===== src/rtl/div_pkg.sv =====
// div_pkg: shared widths, FSM state encodings, saturation limits and
// magnitude helpers for the signed sequential divider.
// Helpers operate at XW bits. Callers sign-extend into that width and
// truncate the result back to their own width.
package div_pkg;

    localparam int unsigned DW_DEF = 16;
    localparam int unsigned XW     = 64;

    // FSM encodings
    localparam logic [2:0] S_IDLE = 3'd0;
    localparam logic [2:0] S_PREP = 3'd1;
    localparam logic [2:0] S_ITER = 3'd2;
    localparam logic [2:0] S_FIX  = 3'd3;
    localparam logic [2:0] S_HOLD = 3'd4;

    // Saturation constants at the default width
    localparam logic [DW_DEF-1:0] Q_MAX = {1'b0, {(DW_DEF-1){1'b1}}};
    localparam logic [DW_DEF-1:0] Q_MIN = {1'b1, {(DW_DEF-1){1'b0}}};

    // Largest positive signed value at width w, as an unsigned number
    function automatic logic [XW-1:0] sat_max(input int unsigned w);
        return (XW'(1) << (w - 1)) - XW'(1);
    endfunction

    // Magnitude of the most negative signed value at width w
    function automatic logic [XW-1:0] sat_min(input int unsigned w);
        return XW'(1) << (w - 1);
    endfunction

    function automatic logic [XW-1:0] negate(input logic [XW-1:0] x);
        return XW'(0) - x;
    endfunction

    // The argument is already sign-extended to XW.
    // The most negative value therefore never wraps.
    function automatic logic [XW-1:0] abs_val(input logic [XW-1:0] x);
        return x[XW-1] ? negate(x) : x;
    endfunction

endpackage


===== src/rtl/restoring_div_step.sv =====
// restoring_div_step: one combinational restoring-division step.
//   rem      in   DW    partial remainder, always < divisor
//   din      in   1     next dividend bit, shifted in at the LSB
//   divisor  in   DW    divisor magnitude
//   rem_next out  DW    updated partial remainder
//   qbit     out  1     quotient bit for this step
module restoring_div_step
    import div_pkg::*;
#(
    parameter int unsigned DW = DW_DEF
) (
    input  logic [DW-1:0] rem,
    input  logic          din,
    input  logic [DW-1:0] divisor,
    output logic [DW-1:0] rem_next,
    output logic          qbit
);

    // The shifted value is below 2*divisor, so DW+1 bits hold it.
    // The sign of the trial subtraction is therefore exact.
    logic [DW:0] shifted;
    logic [DW:0] trial;

    always_comb begin
        shifted  = {rem, din};
        trial    = shifted - {1'b0, divisor};
        qbit     = ~trial[DW];
        rem_next = qbit ? trial[DW-1:0] : shifted[DW-1:0];
    end

endmodule


===== src/rtl/signed_divider.sv =====
// signed_divider: divides a 2*DW-bit signed dividend by a DW-bit signed
// divisor. The quotient is truncated toward zero. The remainder takes
// the sign of the dividend. One quotient bit is produced per cycle.
//   CLK, RST             clock, synchronous active-high reset
//   enable               clock enable; when low, all state holds
//   in_valid/in_ready    handshake for A (2*DW bits) and B (DW bits)
//   out_valid/out_ready  handshake for Q, R, err_dz and err_ovf
// Build option: DIV_SATURATE_EN. When defined, an error saturates Q to
// the signed limit. When undefined, an error gives Q=0. R is 0 on any
// error in both builds.
module signed_divider
    import div_pkg::*;
#(
    parameter int unsigned DW = DW_DEF
) (
    input  logic            CLK,
    input  logic            RST,
    input  logic            enable,
    input  logic            in_valid,
    output logic            in_ready,
    input  logic [2*DW-1:0] A,
    input  logic [DW-1:0]   B,
    output logic            out_valid,
    input  logic            out_ready,
    output logic [DW-1:0]   Q,
    output logic [DW-1:0]   R,
    output logic            err_dz,
    output logic            err_ovf
);

    localparam int unsigned CW = $clog2(DW);

    logic [2:0]      state_q,   state_d;
    logic [CW-1:0]   cnt_q,     cnt_d;
    logic [2*DW-1:0] a_q,       a_d;
    logic [DW-1:0]   b_q,       b_d;
    logic            sign_q,    sign_d;
    logic [DW-1:0]   bmag_q,    bmag_d;
    logic [DW-1:0]   lo_q,      lo_d;
    logic [DW-1:0]   rem_q,     rem_d;
    logic [DW-1:0]   quot_q,    quot_d;
    logic            pdz_q,     pdz_d;
    logic            povf_q,    povf_d;
    logic            in_rdy_q,  in_rdy_d;
    logic            out_vld_q, out_vld_d;
    logic [DW-1:0]   q_q,       q_d;
    logic [DW-1:0]   r_q,       r_d;
    logic            dz_q,      dz_d;
    logic            ovf_q,     ovf_d;

    logic [2*DW-1:0] a_mag;
    logic [DW-1:0]   b_mag;
    logic [DW-1:0]   rem_next;
    logic            qbit;
    logic            ovf_now;
    logic            err;
`ifdef DIV_SATURATE_EN
    logic            sat_neg;
`endif

    // Single shared step, iterated by the FSM
    restoring_div_step #(.DW(DW)) u_step (
        .rem      (rem_q),
        .din      (lo_q[DW-1]),
        .divisor  (bmag_q),
        .rem_next (rem_next),
        .qbit     (qbit)
    );

    // Next-state and datapath logic
    always_comb begin
        state_d   = state_q;
        cnt_d     = cnt_q;
        a_d       = a_q;
        b_d       = b_q;
        sign_d    = sign_q;
        bmag_d    = bmag_q;
        lo_d      = lo_q;
        rem_d     = rem_q;
        quot_d    = quot_q;
        pdz_d     = pdz_q;
        povf_d    = povf_q;
        in_rdy_d  = in_rdy_q;
        out_vld_d = out_vld_q;
        q_d       = q_q;
        r_d       = r_q;
        dz_d      = dz_q;
        ovf_d     = ovf_q;
        a_mag     = (2*DW)'(abs_val(XW'(signed'(a_q))));
        b_mag     = DW'(abs_val(XW'(signed'(b_q))));
        ovf_now   = 1'b0;
        err       = 1'b0;
`ifdef DIV_SATURATE_EN
        sat_neg   = 1'b0;
`endif

        case (state_q)
            S_IDLE: begin
                if (in_valid && in_rdy_q) begin
                    a_d      = A;
                    b_d      = B;
                    sign_d   = A[2*DW-1] ^ B[DW-1];
                    in_rdy_d = 1'b0;
                    state_d  = S_PREP;
                end
            end
            S_PREP: begin
                bmag_d = b_mag;
                lo_d   = a_mag[DW-1:0];
                rem_d  = a_mag[2*DW-1:DW];
                quot_d = '0;
                pdz_d  = 1'b0;
                povf_d = 1'b0;
                if (b_q == '0) begin
                    pdz_d   = 1'b1;
                    state_d = S_FIX;
                end else if (a_mag[2*DW-1:DW] >= b_mag) begin
                    // The quotient needs more than DW bits
                    povf_d  = 1'b1;
                    state_d = S_FIX;
                end else begin
                    cnt_d   = CW'(DW - 1);
                    state_d = S_ITER;
                end
            end
            S_ITER: begin
                rem_d  = rem_next;
                quot_d = {quot_q[DW-2:0], qbit};
                lo_d   = {lo_q[DW-2:0], 1'b0};
                cnt_d  = cnt_q - CW'(1);
                if (cnt_q == '0) begin
                    state_d = S_FIX;
                end
            end
            S_FIX: begin
                // A negative result may reach one step further than a positive one
                ovf_now = sign_q ? (quot_q > DW'(sat_min(DW)))
                                 : (quot_q > DW'(sat_max(DW)));
                dz_d  = pdz_q;
                ovf_d = ~pdz_q & (povf_q | ovf_now);
                err   = pdz_q | povf_q | ovf_now;
                if (err) begin
`ifdef DIV_SATURATE_EN
                    // For divide by zero, the sign of A sets the saturation direction
                    sat_neg = pdz_q ? a_q[2*DW-1] : sign_q;
                    q_d     = sat_neg ? DW'(sat_min(DW)) : DW'(sat_max(DW));
`else
                    q_d     = '0;
`endif
                    r_d = '0;
                end else begin
                    q_d = sign_q      ? (DW'(0) - quot_q) : quot_q;
                    r_d = a_q[2*DW-1] ? (DW'(0) - rem_q)  : rem_q;
                end
                out_vld_d = 1'b1;
                state_d   = S_HOLD;
            end
            S_HOLD: begin
                if (out_ready) begin
                    out_vld_d = 1'b0;
                    in_rdy_d  = 1'b1;
                    state_d   = S_IDLE;
                end
            end
            default: begin
                state_d  = S_IDLE;
                in_rdy_d = 1'b1;
            end
        endcase
    end

    // State register
    always_ff @(posedge CLK) begin
        if (RST) begin
            state_q   <= S_IDLE;
            cnt_q     <= '0;
            a_q       <= '0;
            b_q       <= '0;
            sign_q    <= 1'b0;
            bmag_q    <= '0;
            lo_q      <= '0;
            rem_q     <= '0;
            quot_q    <= '0;
            pdz_q     <= 1'b0;
            povf_q    <= 1'b0;
            in_rdy_q  <= 1'b1;
            out_vld_q <= 1'b0;
            q_q       <= '0;
            r_q       <= '0;
            dz_q      <= 1'b0;
            ovf_q     <= 1'b0;
        end else if (enable) begin
            state_q   <= state_d;
            cnt_q     <= cnt_d;
            a_q       <= a_d;
            b_q       <= b_d;
            sign_q    <= sign_d;
            bmag_q    <= bmag_d;
            lo_q      <= lo_d;
            rem_q     <= rem_d;
            quot_q    <= quot_d;
            pdz_q     <= pdz_d;
            povf_q    <= povf_d;
            in_rdy_q  <= in_rdy_d;
            out_vld_q <= out_vld_d;
            q_q       <= q_d;
            r_q       <= r_d;
            dz_q      <= dz_d;
            ovf_q     <= ovf_d;
        end
    end

    assign in_ready  = in_rdy_q;
    assign out_valid = out_vld_q;
    assign Q         = q_q;
    assign R         = r_q;
    assign err_dz    = dz_q;
    assign err_ovf   = ovf_q;

endmodule


===== config.mk =====
export PLATFORM = asap7
export DESIGN_NAME = signed_divider
export DESIGN_NICKNAME = d
export VERILOG_FILES = /design/src/rtl/div_pkg.sv /design/src/rtl/restoring_div_step.sv /design/src/rtl/signed_divider.sv
export SDC_FILE = /design/constraint.sdc
export NUM_CORES = 1
export LEC_CHECK = 0
export ABC_AREA = 1
export BUFFER_PORTS_ARGS = -buffer_cell BUFx2_ASAP7_75t_R
export CORE_MARGIN = 1
export CORE_UTILIZATION = 40
export CORNER = BC
export DETAILED_ROUTE_END_ITERATION = 10
export GPL_TIMING_DRIVEN = 0
export PLACE_DENSITY_LB_ADDON = 0.3
export SYNTH_ARGS = -nofsm -noshare
export SYNTH_HDL_FRONTEND = slang
export SYNTH_SLANG_ARGS = --single-unit
export TNS_END_PERCENT = 20

===== constraint.sdc =====
# times in ps, capacitances in fF
create_clock -name CLK -period 420 [get_ports CLK]
set_input_delay 42 -clock CLK [delete_from_list [all_inputs] [get_ports CLK]]
set_output_delay 42 -clock CLK [all_outputs]
set_load 5 [all_outputs]

# --- After elaboration in Yosys (flattened, before gate mapping) ---
# Cells that the tools add are included.
op_classes:
  reduce_logical: 15
  order_cmp: 3
  addsub: 6
  mux: 28
  eq_ne: 9
  bitwise_logic: 8
ops:
  columns: ["cell", "n"]
  rows:
  - ["$mux W16", 6]
  - ["$pmux W16 S2", 3]
  - ["$sub A1 B16 Y16 const A", 3]
  - ["$mux W32", 1]
  - ["$sub A1 B32 Y32 const A", 1]
  - ["$sub A17 B16 Y17", 1]
  - ["$ge A16 B16 Y1", 1]
  - ["$gt A16 B15 Y1 const B", 1]
  - ["$gt A16 B16 Y1 const B", 1]
  - ["$logic_not A16 Y1", 1]
  - ["$pmux W3 S5", 1]
  - ["$reduce_and A4 Y1", 3]
  - ["$ne A2 B2 Y1 const B", 5]
  - ["$mux W1", 9]
  - ["$mux W3", 3]
  - ["$mux W4", 2]
  - ["$pmux W4 S2", 1]
  - ["$eq A3 B2 Y1 const B", 2]
  - ["$reduce_and A2 Y1", 3]
  - ["$reduce_and A3 Y1", 2]
  - ["$logic_not A4 Y1", 1]
  - ["$reduce_bool A2 Y1", 2]
  - ["$sub A4 B1 Y4 const B", 1]
  - ["$eq A3 B1 Y1 const B", 1]
  - ["other kinds (10)", 14]
word_totals:
  input_bits: 53
  word_cells: 86
  out_inout_bits: 36
  reg_bits: 158

# --- Logic depth before layout (Yosys ltp) ---
# Gate-level depths: netlist of the first run.
depth:
  word_depth: 6
  depth_mapped: 19
  mapped_depth_nobuf: 19

# --- By module ---
# A second synthesis of the first run with hierarchy kept.
hier_totals:
  cells_unflattened: 1542
  area_unflattened_um2: 177.060
by_module_without_submodules:
  columns: ["mod", "cells_per_inst", "area_each_um2", "seq_area_each_um2", "instances"]
  rows:
  - ["signed_divider", 1322, 154.621, 46.073, 1]
  - ["restoring_div_step", 220, 22.439, 0.000, 1]

# --- Worst setup path after synthesis of the first run ---
# Ideal clock, no wire load.
synth_timing:
  path_kind: "register -> register"
  startpoint: "register bmag_q[0]"
  endpoint: "register rem_q[11]"
  t_required_ps: 409.0
  arrival_ps: 341.7
  stages_incl_launch_ff: 20
  setup_slack_ps: 67.2
  setup_time_ps: 11.0
  synth_period_minus_slack_ps: 352.8
  path_buffers: 1
  cell_sequence: "DFFHQNx1 > INVx1 > AND2x2 > FAx1 > INVx1 > FAx1 > INVx1 > FAx1 > INVx1 > OR2x2 > AOI21x1 > AO21x1 > AO21x1 > AO21x1 > AOI21x1 > XOR2x2 > INVx2 > BUFx3 > OAI21x1 > AOI21x1"
synth_via:
  elab_chain_len: 3
synth_rtl:
  columns: ["item", "line_no", "rtl"]
  rows:
  - ["start, declared", "signed_divider.sv:38", "logic [DW-1:0] bmag_q, bmag_d;"]
  - ["start signal, assigned", "signed_divider.sv:198", "bmag_q <= bmag_d;"]
  - ["$sub A17 B16 Y17", "restoring_div_step.sv:26", "trial = shifted - {1'b0, divisor};"]
  - ["$mux W16", "restoring_div_step.sv:28", "rem_next = qbit ? trial[DW-1:0] : shifted[DW-1:0];"]
  - ["$pmux W16 S2", "signed_divider.sv:97", "case (state_q)"]
  - ["end signal, assigned", "signed_divider.sv:200", "rem_q <= rem_d;"]
  - ["end, declared", "signed_divider.sv:40", "logic [DW-1:0] rem_q, rem_d;"]
# No other way between the ends.
# A chain may end at the register's enable or synchronous reset.

# --- Worst setup path after layout of the first run ---
layout_timing:
  startpoint: "register bmag_q[0]"
  endpoint: "register rem_q[12]"
# Same word-level chain as after synthesis.

==> flow_summary.toml, run 1 <==
[synth]
yosysWarnings = 1
yosys-top-cells-count = "INVx1, DFFHQNx1, NAND2x1"
synth_top_area_share_pct = 27.6
synthesis.area_um2 = 167
synth_nets = 1486
synthTopCellsByArea = "DFFHQNx1, OA21x2, NAND2x1, AOI21x1, XOR2x2"
syn_area_per_cell_um2 = 0.117
synth_most_common_cell = "INVx1"
synth-seq-area-share_pct = 27.6
synthCells = 1430
synth_compound_area_share_pct = 30.4
ys.flop_type = "DFFHQNx1"
synth_fa_ha_area_share_pct = 0.523
synth_top_area_cell = "DFFHQNx1"
synth-xor-area-share_pct = 7.41
synthArstFlopShare_pct = 0
ys_ff_latch = 158
ys_types = 39
synth_comb_area_leader = "compound AO/OA/AOI/OAI gates"
yosys.area_share.simple_pct = 24.8

[critical_path]
r2r_cells = 19
timing.rr.start = "bmag_q[0]$_SDFFE_PP0P_"
cp_slowest_cell = "XOR2x2"
cp.arrival_ps = 432
cpPeakStageDelay_ps = 37
criticalPathCategory = "reg -> reg"
crit_path_end_kind = "flip-flop"
crit_fanout = 10
path_cells = "INVx1 > AND2x2 > FAx1 > INVx1 > FAx1 > INVx1 > FAx1 > INVx1 > OR2x2 > AOI21x1 > AO21x1 > AO21x1 > AO21x1 > AOI21x1 > XOR2x2 > BUFx3 > OA21x2 > OAI21x1 > AOI21x1"
r2r_slack_ps = 44
r2r-end = "rem_q[12]$_SDFFE_PP0P_"
start_kind = "flip-flop"
cpMostUsedCell = "INVx1"
worst-path-buf-inv = 5
cp_top_family = "compound AO/OA/AOI/OAI gates"
required_ps = 476

[die]
die_width_um = 22.4
fp.dieArea_um2 = 504
pin_count = 89
design.core.area_um2 = 413
die_h_um = 22.4
num_rows = 75
start_util_pct = 40.4

[route]
m2_length_mm = 1.54
wl_per_cell_um = 2.09
post_drt_via_cell_ratio = 6.94
antenna_left = 0
wl_m3_mm = 1.71
drt-initial-drc-count = 217
drt_first_pass_iters = 4
via_count = 11800
wl_m4_um = 241
drc = 0
wirelength_mm = 3.54

[clock_tree]
ctsLongestPathBuffers = 2
htreeDepth = 4
cts_buffers = 17
cts_root_buf = "BUFx4"
cts_tree = "built"
clk_pin_slew_ps = 14
clock-sinks = 158
clkLatencyLatePin_ps = 65
cts_resized = 0

[sta]
maxSlewViolCount = 0
worstMarginPinSlew_ps = 61.5
clock_skew_ps = 4.73
setup_viol = 0
fmax_ghz = 2.66
period_share_pct = 89.6
finalSetupTns_ps = 0
finalCriticalPeriod_ps = 376
grt_setup_unrepaired = "false"
slew_headroom_pct = 80.8
hold_viol_final = 0

[layout]
num_antenna_cells = 0
multi_input_area_um2 = 105
fillers = 2162
regArea_um2 = 46.1
layout-drive-gt1-share_pct = 36.5
area_growth_pct = 10.2
final_nets = 1592

[min_path]
holdPathEnd = "a_q[15]$_SDFFE_PP0P_"
hp-start = "A[15]"
hold_class = "in -> reg"
whs_path_depth = 3

[global_routing]
track_usage_pct = 8.60
grt_max_degree = 17
grt_pass1_wl_mm = 5.56
grt-ovfl-total = 0
grt_pass1_vias = 10800

[power_and_ir_drop]
power_density_nw_per_um2 = 14400
ir_drop_uv = 3870
power_leakage_nw = 127
power_w = 0.00266

[place]
portBuffers = 86
place_congestion = 0.578
dpl.hpwl_mm = 2.96

[flow_run]
cap_viol_max_count = 0

[status]
status = "finished clean"
[state kept, by name (all words and copies together), names as in the netlist, 3 cells and up]
register  count
rem_q        16
a_q          32
bmag_q       16
b_q          16
R            16
quot_q       16
cnt_q         4
lo_q         16
Q            16
state_q       3
[cell type report]
type	instances	area share, %
plain buffers	72	2.95
flip-flops and latches	158	25.0
repair buffers	87	3.45
clock inverters	7	0.372
multi-input cells	969	57.3
inverters	231	5.53
clock buffers	25	3.03
well taps	150	2.38
[worst reg2reg max path, delay by kind of cell, from the launching register on]
kind	cells	stage delay, ps
and+or+nand+nor	2	37
xor gates and xnor gates	1	37
AOI/OAI and AO/OA	8	129
buffers and inverters	5	82
adders and majority gates	3	49
DFF	1	35
[worst max-delay path by stage]
stage / from / endpoint / depth (start not counted)
after floorplan: bmag_q[0]$_SDFFE_PP0P_ / rem_q[11]$_SDFFE_PP0P_ / 19
after global placement: bmag_q[0]$_SDFFE_PP0P_ / rem_q[12]$_SDFFE_PP0P_ / 19
after detailed placement: bmag_q[0]$_SDFFE_PP0P_ / rem_q[12]$_SDFFE_PP0P_ / 19
after CTS: bmag_q[0]$_SDFFE_PP0P_ / rem_q[11]$_SDFFE_PP0P_ / 19
after global routing: bmag_q[0]$_SDFFE_PP0P_ / rem_q[12]$_SDFFE_PP0P_ / 19
final: bmag_q[0]$_SDFFE_PP0P_ / rem_q[12]$_SDFFE_PP0P_ / 19
[cell usage in the layout, fill, tap and decap left out, types with 7 or more instances in the layout]
cell type,synthesis,layout
AND2x2,91,91
NAND2x2,11,11
OAI21x1,75,75
BUFx2,63,153
NOR2x1,96,96
NOR2x2,8,8
AND3x1,21,21
BUFx10,0,16
OA21x2,126,126
AOI21x1,91,91
DFFHQNx1,158,158
OA211x2,50,50
NAND2x1,140,140
XNOR2x2,13,13
NOR3x1,8,8
AO32x1,7,7
BUFx3,8,8
NAND3x1,28,28
XOR2x2,62,62
INVx1,226,226
AO21x1,89,89
AO22x1,16,16
[cell families after synthesis]
| group | count (synthesis) |
|---|---|
| flops | 158 |
| fa+ha+maj | 5 |
| simple gates | 421 |
| buf+inv | 303 |
| compound gates | 466 |
| xor+xnor | 77 |
[metal layers]
| layer | vias up | share of wire (%) | GRT usage, % |
|---|---|---|---|
| M1 | 4852 | - | - |
| M2 | 6461 | 43 | 21.0 |
| M3 | 441 | 48 | 17.2 |
| M4 | 45 | 6.8 | 2.22 |
| M5 | 0 | 1.6 | 1.45 |
| M6 | 0 | 0 | 0 |
| M7 | - | 0 | 0 |
[through the flow]
step           setup slack [ps]  cell area [um2]  hold WS (ps)  util, %  std cells
3_3_place_gp               40.0              178          40.8     43.0       1666
3_5_place_dp               39.4              178          41.2     43.0       1666
5_1_grt                    27.5              184        0.0687     44.5       1699
4_1_cts                    42.0              184         0.706     44.5       1698
2_1_floorplan              67.2              167          39.1        -       1430
6_report                   43.8              184          3.23     44.5       1699
[report_power, final]
group          switching (W)  total, W  internal (W)
clock               0.000248  0.000636      0.000388
sequential         0.0000593  0.000725      0.000666
combinational       0.000751   0.00130      0.000547
[timing repair]
| item | CTS | global route |
|---|---|---|
| setup buffers | 0 | 0 |
| setup endpoints to repair | 0 | 0 |
| hold buffers | 0 | 1 |
| endpoints found under the hold margin | 0 | 1 |
Note: power is estimated with default switching activity, not from simulation.
==> inputs of run 2 (changes only) <==
--- a/config.mk
+++ b/config.mk
@@ -12,6 +12,7 @@
 export CORNER = BC
 export DETAILED_ROUTE_END_ITERATION = 10
 export GPL_TIMING_DRIVEN = 0
+export MAX_ROUTING_LAYER = M5
 export PLACE_DENSITY_LB_ADDON = 0.3
 export SYNTH_ARGS = -nofsm -noshare
 export SYNTH_HDL_FRONTEND = slang
==> run 2 against run 1 <==
Against the previous run:
- cell area unchanged
- final cell count stayed put
- setup slack worse by 2.1 ps
- global-route usage rose by 2.6 points
- critical path depth did not move
- register-to-register slack worse by 2 ps
- flip-flop and latch count is the same
- sequential power barely moved
- die area unchanged
- non-clock buffer count stayed put
- clock power barely moved
- critical path type unchanged
==> flow_summary.toml, run 2 (synthesis results as in run 1) <==
[global_routing]
grt-ovfl-total = 0
grt_max_degree = 17
grt_pass1_wl_mm = 5.55
track_usage_pct = 11.2
grt_pass1_vias = 10800

[route]
drc = 0
antenna_left = 0
post_drt_via_cell_ratio = 6.94
via_count = 11800
drt_first_pass_iters = 4
wirelength_mm = 3.55
drt-initial-drc-count = 243
wl_per_cell_um = 2.09

[clock_tree]
cts_buffers = 17
htreeDepth = 4
clkLatencyLatePin_ps = 64
cts_tree = "built"
cts_root_buf = "BUFx4"
clk_pin_slew_ps = 13
ctsLongestPathBuffers = 2
clock-sinks = 158

[place]
portBuffers = 86
place_congestion = 0.640
dpl.hpwl_mm = 2.96

[critical_path]
r2r_slack_ps = 42
cpPeakStageDelay_ps = 37
crit_path_end_kind = "flip-flop"
cp.arrival_ps = 433
path_cells = "INVx1 > AND2x2 > FAx1 > INVx1 > FAx1 > INVx1 > FAx1 > INVx1 > OR2x2 > AOI21x1 > AO21x1 > AO21x1 > AO21x1 > AOI21x1 > XOR2x2 > BUFx3 > OA21x2 > OAI21x1 > AOI21x1"
cpMostUsedCell = "INVx1"
criticalPathCategory = "reg -> reg"
required_ps = 475
cp_slowest_cell = "XOR2x2"
start_kind = "flip-flop"
crit_fanout = 10

[sta]
clock_skew_ps = 4.49
grt_setup_unrepaired = "false"
hold_viol_final = 0
finalSetupTns_ps = 0
worstMarginPinSlew_ps = 62.5
slew_headroom_pct = 80.5
maxSlewViolCount = 0
setup_viol = 0
period_share_pct = 90.1
finalCriticalPeriod_ps = 378
fmax_ghz = 2.64

[power_and_ir_drop]
power_leakage_nw = 127
ir_drop_uv = 3850
power_density_nw_per_um2 = 14500
power_w = 0.00266

[die]
die_h_um = 22.4
num_rows = 75
pin_count = 89
die_width_um = 22.4
start_util_pct = 40.4
fp.dieArea_um2 = 504
design.core.area_um2 = 413

[layout]
mostFrequentLayoutCells = "INVx1, DFFHQNx1, BUFx2, NAND2x1, OA21x2"
fin_util_pct = 44.5
area_growth_pct = 10.2
final_nets = 1592
largest_reg_flops = 32
num_antenna_cells = 0
top_register = "a_q"
layout-drive-gt1-share_pct = 36.5
final_common_cell = "INVx1"

[flow_run]
cap_viol_max_count = 0

[min_path]
hold_class = "in -> reg"

[status]
status = "finished clean"
run 2: cell counts in the layout (fill, tap and decap cells not counted):
Identical to the previous run, type by type.
run 2: layout make-up:
| type | count | area (um2) |
|---|---|---|
| Sequential cell | 158 | 46.1 |
| Inverter | 231 | 10.2 |
| Tap cell | 150 | 4.37 |
| Timing Repair Buffer | 87 | 6.34 |
| Clock buffer | 25 | 5.57 |
| Buffer | 72 | 5.44 |
| Fill cell | 2162 | 229 |
| Multi-Input combinational cell | 969 | 105 |
| Clock inverter | 7 | 0.685 |
run 2: timing repair:
| action | in CTS | in global routing |
|---|---|---|
| hold buffers | 0 | 1 |
| endpoints found under the hold margin | 0 | 1 |
| setup buffers | 0 | 0 |
| endpoints found under the setup margin | 0 | 0 |
| gates resized for setup | 0 | 0 |
run 2: layer usage:
metal,wire length [um],up-vias,part of all wire (%),global-route usage (%)
M7,0,-,0,-
M6,0,0,0,-
M5,50,0,1.4,1.38
M4,220,42,6.2,2.04
M3,1710,454,48,17.2
M2,1560,6452,44,21.2
M1,-,4851,-,-
run 2: where the power goes:
part | total [W] | switching (W) | leakage, nW | internal, W
Combinational | 0.00130 | 0.000753 | 95.2 | 0.000547
Clock | 0.000636 | 0.000247 | 5.93 | 0.000388
Sequential | 0.000725 | 0.0000593 | 25.9 | 0.000666
Total | 0.00266 | 0.00106 | 127 | 0.00160
run 2: worst max-delay path, delay by kind of cell, from the launching register on:
kind            cells  cell delay (ps)
simple gates        2               37
fa+ha+maj           3               49
xor+xnor            1               37
flops               1               35
buf+inv             5               80
compound gates      8              126
run 2: final timing paths:
kind                                             start                endpoint  cells after the start
worst min register to register  out_valid$_SDFFE_PP0P_  out_valid$_SDFFE_PP0P_                      1
worst max register to register  bmag_q[0]$_SDFFE_PP0P_  rem_q[11]$_SDFFE_PP0P_                     19
worst max-delay path            bmag_q[0]$_SDFFE_PP0P_  rem_q[11]$_SDFFE_PP0P_                     19
worst min-delay path                             A[15]    a_q[15]$_SDFFE_PP0P_                      3
run 2: metrics by stage:
step / cell area (um2) / setup WS (ps) / hold WS, ps / instances
2_1_floorplan: 167 / 67.2 / 39.1 / 1430
3_3_place_gp: 178 / 39.9 / 40.8 / 1666
3_5_place_dp: 178 / 39.3 / 41.2 / 1666
4_1_cts: 184 / 41.9 / 0.653 / 1698
5_1_grt: 184 / 26.9 / 0.0224 / 1699
6_report: 184 / 41.7 / 4.12 / 1699
==> inputs of run 3 (changes only) <==
--- a/config.mk
+++ b/config.mk
@@ -14,6 +14,7 @@
 export GPL_TIMING_DRIVEN = 0
 export MAX_ROUTING_LAYER = M5
 export PLACE_DENSITY_LB_ADDON = 0.3
+export REMOVE_ABC_BUFFERS = 1
 export SYNTH_ARGS = -nofsm -noshare
 export SYNTH_HDL_FRONTEND = slang
 export SYNTH_SLANG_ARGS = --single-unit
==> run 3 against run 2 <==
Against the previous run:
- final cell count down 3.6%
- highest routed layer unchanged
- largest power group unchanged
- via count down 5.5%
- total power down 3.5%
- combinational power down 4%
- global-route usage down 0.91 points
- largest cell class unchanged
- flip-flop and latch count unchanged
==> flow_summary.toml, run 3 (synthesis results as in run 1) <==
[critical_path]
cp.arrival_ps = 450
crit_fanout = 19
path_cells = "INVx1 > AND2x2 > FAx1 > INVx1 > FAx1 > INVx1 > FAx1 > INVx1 > OR2x2 > AOI21x1 > AO21x1 > AO21x1 > AO21x1 > AOI21x1 > XOR2x2 > INVx4 > NAND2x1 > NAND3x1 > AOI21x1"
cp_top_family = "compound AO/OA/AOI/OAI gates"
cpMostUsedCell = "INVx1"
required_ps = 474
cp_slowest_cell = "XOR2x2"
cpPeakStageDelay_ps = 48
worst-path-buf-inv = 5
crit_path_end_kind = "flip-flop"
timing.rr.start = "bmag_q[0]$_SDFFE_PP0P_"
criticalPathCategory = "reg -> reg"
startpoint = "bmag_q[0]$_SDFFE_PP0P_"
start_kind = "flip-flop"

[route]
drt_first_pass_iters = 3
wirelength_mm = 3.22
via_count = 11100
wl_per_cell_um = 1.97
drc = 0
post_drt_via_cell_ratio = 6.81
drt-initial-drc-count = 186
antenna_left = 0

[layout]
top_register = "a_q"
fillers = 2201
area_growth_pct = 8.03
num_antenna_cells = 0
final_common_cell = "INVx1"
layout-drive-gt1-share_pct = 34.3
mostFrequentLayoutCells = "INVx1, DFFHQNx1, NAND2x1, OA21x2, NOR2x1"
regArea_um2 = 46.1
final_nets = 1531
fin_util_pct = 43.7
final_cells = 1637
largest_reg_flops = 32
multi_input_area_um2 = 106

[clock_tree]
clock-sinks = 158
ctsLongestPathBuffers = 2
postCtsSetupBuffers = 0
cts_tree = "built"
cts_buffers = 17
htreeDepth = 4
clk_pin_slew_ps = 16
cts_root_buf = "BUFx4"
clkLatencyLatePin_ps = 66

[power_and_ir_drop]
combPwrFrac_pct = 48.7
seqPwrFrac_pct = 28.9
clock_power_share_pct = 22.4
power_leakage_nw = 124
p_int_w = 0.00153
net-switching-power_w = 0.00104
switching_share_pct = 40.4
power_density_nw_per_um2 = 14200
ir_drop_uv = 3500

[sta]
clock_skew_ps = 5.16
maxSlewViolCount = 0
setup_viol = 0
period_share_pct = 94.2
finalCriticalPeriod_ps = 396
grt_setup_unrepaired = "false"
hold_viol_final = 0
worstMarginPinSlew_ps = 221
slew_headroom_pct = 30.8
fmax_ghz = 2.53
finalSetupTns_ps = 0

[die]
start_util_pct = 40.4
die_width_um = 22.4
num_rows = 75
die_h_um = 22.4
fp.dieArea_um2 = 504
pin_count = 89
design.core.area_um2 = 413

[place]
dpl.hpwl_mm = 2.46
dp_cells = 1601
place_congestion = 0.626
portBuffers = 88

[global_routing]
grt_pass1_wl_mm = 5.20
grt_max_degree = 57
grt-ovfl-total = 0
grt_pass1_vias = 10600
track_usage_pct = 10.3

[status]
status = "finished clean"

[flow_run]
cap_viol_max_count = 0

[min_path]
hp-start = "enable"
hold_class = "in -> reg"
[run 3: cell types whose count changed in the layout (fill, tap and decap cells not counted), sizes merged]
cell | previous run | this run
BUF | 184 | 120
CKINVDC | 0 | 1
INV | 238 | 239
[run 3: stage by stage]
| stage | cell area (um2) | hold WS (ps) | total power [W] | worst slack, ps |
|---|---|---|---|---|
| after floorplan | 162 | 36.7 | 0.00189 | -43.7 |
| after global placement | 172 | 40.7 | 0.00203 | -154 |
| after detailed placement | 174 | 41.0 | 0.00202 | -71.8 |
| after CTS | 180 | 2.63 | 0.00258 | 7.63 |
| after global routing | 181 | 1.99 | 0.00266 | 4.34 |
| final | 181 | 6.16 | 0.00257 | 24.5 |
[run 3: worst paths after layout]
path | depth (start not counted) | end | slack, ps
max | 19 | rem_q[7]$_SDFFE_PP0P_ | 24
min | 3 | povf_q$_SDFFE_PP0P_ | 6
max reg2reg | 19 | rem_q[7]$_SDFFE_PP0P_ | 24
min reg2reg | 1 | out_valid$_SDFFE_PP0P_ | 41
[run 3: area by class of cell]
cell class | count | share of cell area, %
sequential | 158 | 25.5
inverter | 231 | 5.70
clock buffer | 22 | 2.58
timing repair buffer | 98 | 4.64
clock inverter | 9 | 0.581
multi-input combinational | 969 | 58.5
tap | 150 | 2.42
[run 3: worst min-delay path, delay by kind of cell]
kind | cells | cell delay, ps
compound gates | 2 | 24
buf+inv | 1 | 16
[run 3: what timing repair did]
item                                    4_1_cts  5_1_grt
endpoints found under the setup margin       13       20
pin swaps                                     0        0
hold buffers                                  5        0
gates resized for setup                       4        5
hold endpoints to repair                      5        0
[run 3: routing by layer]
metal	vias to the layer above	routed length, um	track usage (%)
M1	4730	-	-
M2	6016	1480	19.7
M3	351	1520	15.5
M4	51	162	1.65
M5	0	57	1.60
M6	0	0	-
M7	-	0	-
[run 3: power by group through the flow]
stage | combinational [W] | sequential [W] | clock, W
global route | 0.00131 | 0.000748 | 0.000598
finish | 0.00125 | 0.000743 | 0.000574
detailed placement | 0.00126 | 0.000762 | 0
CTS | 0.00126 | 0.000743 | 0.000580
floorplan | 0.00114 | 0.000751 | 0
global placement | 0.00127 | 0.000761 | 0
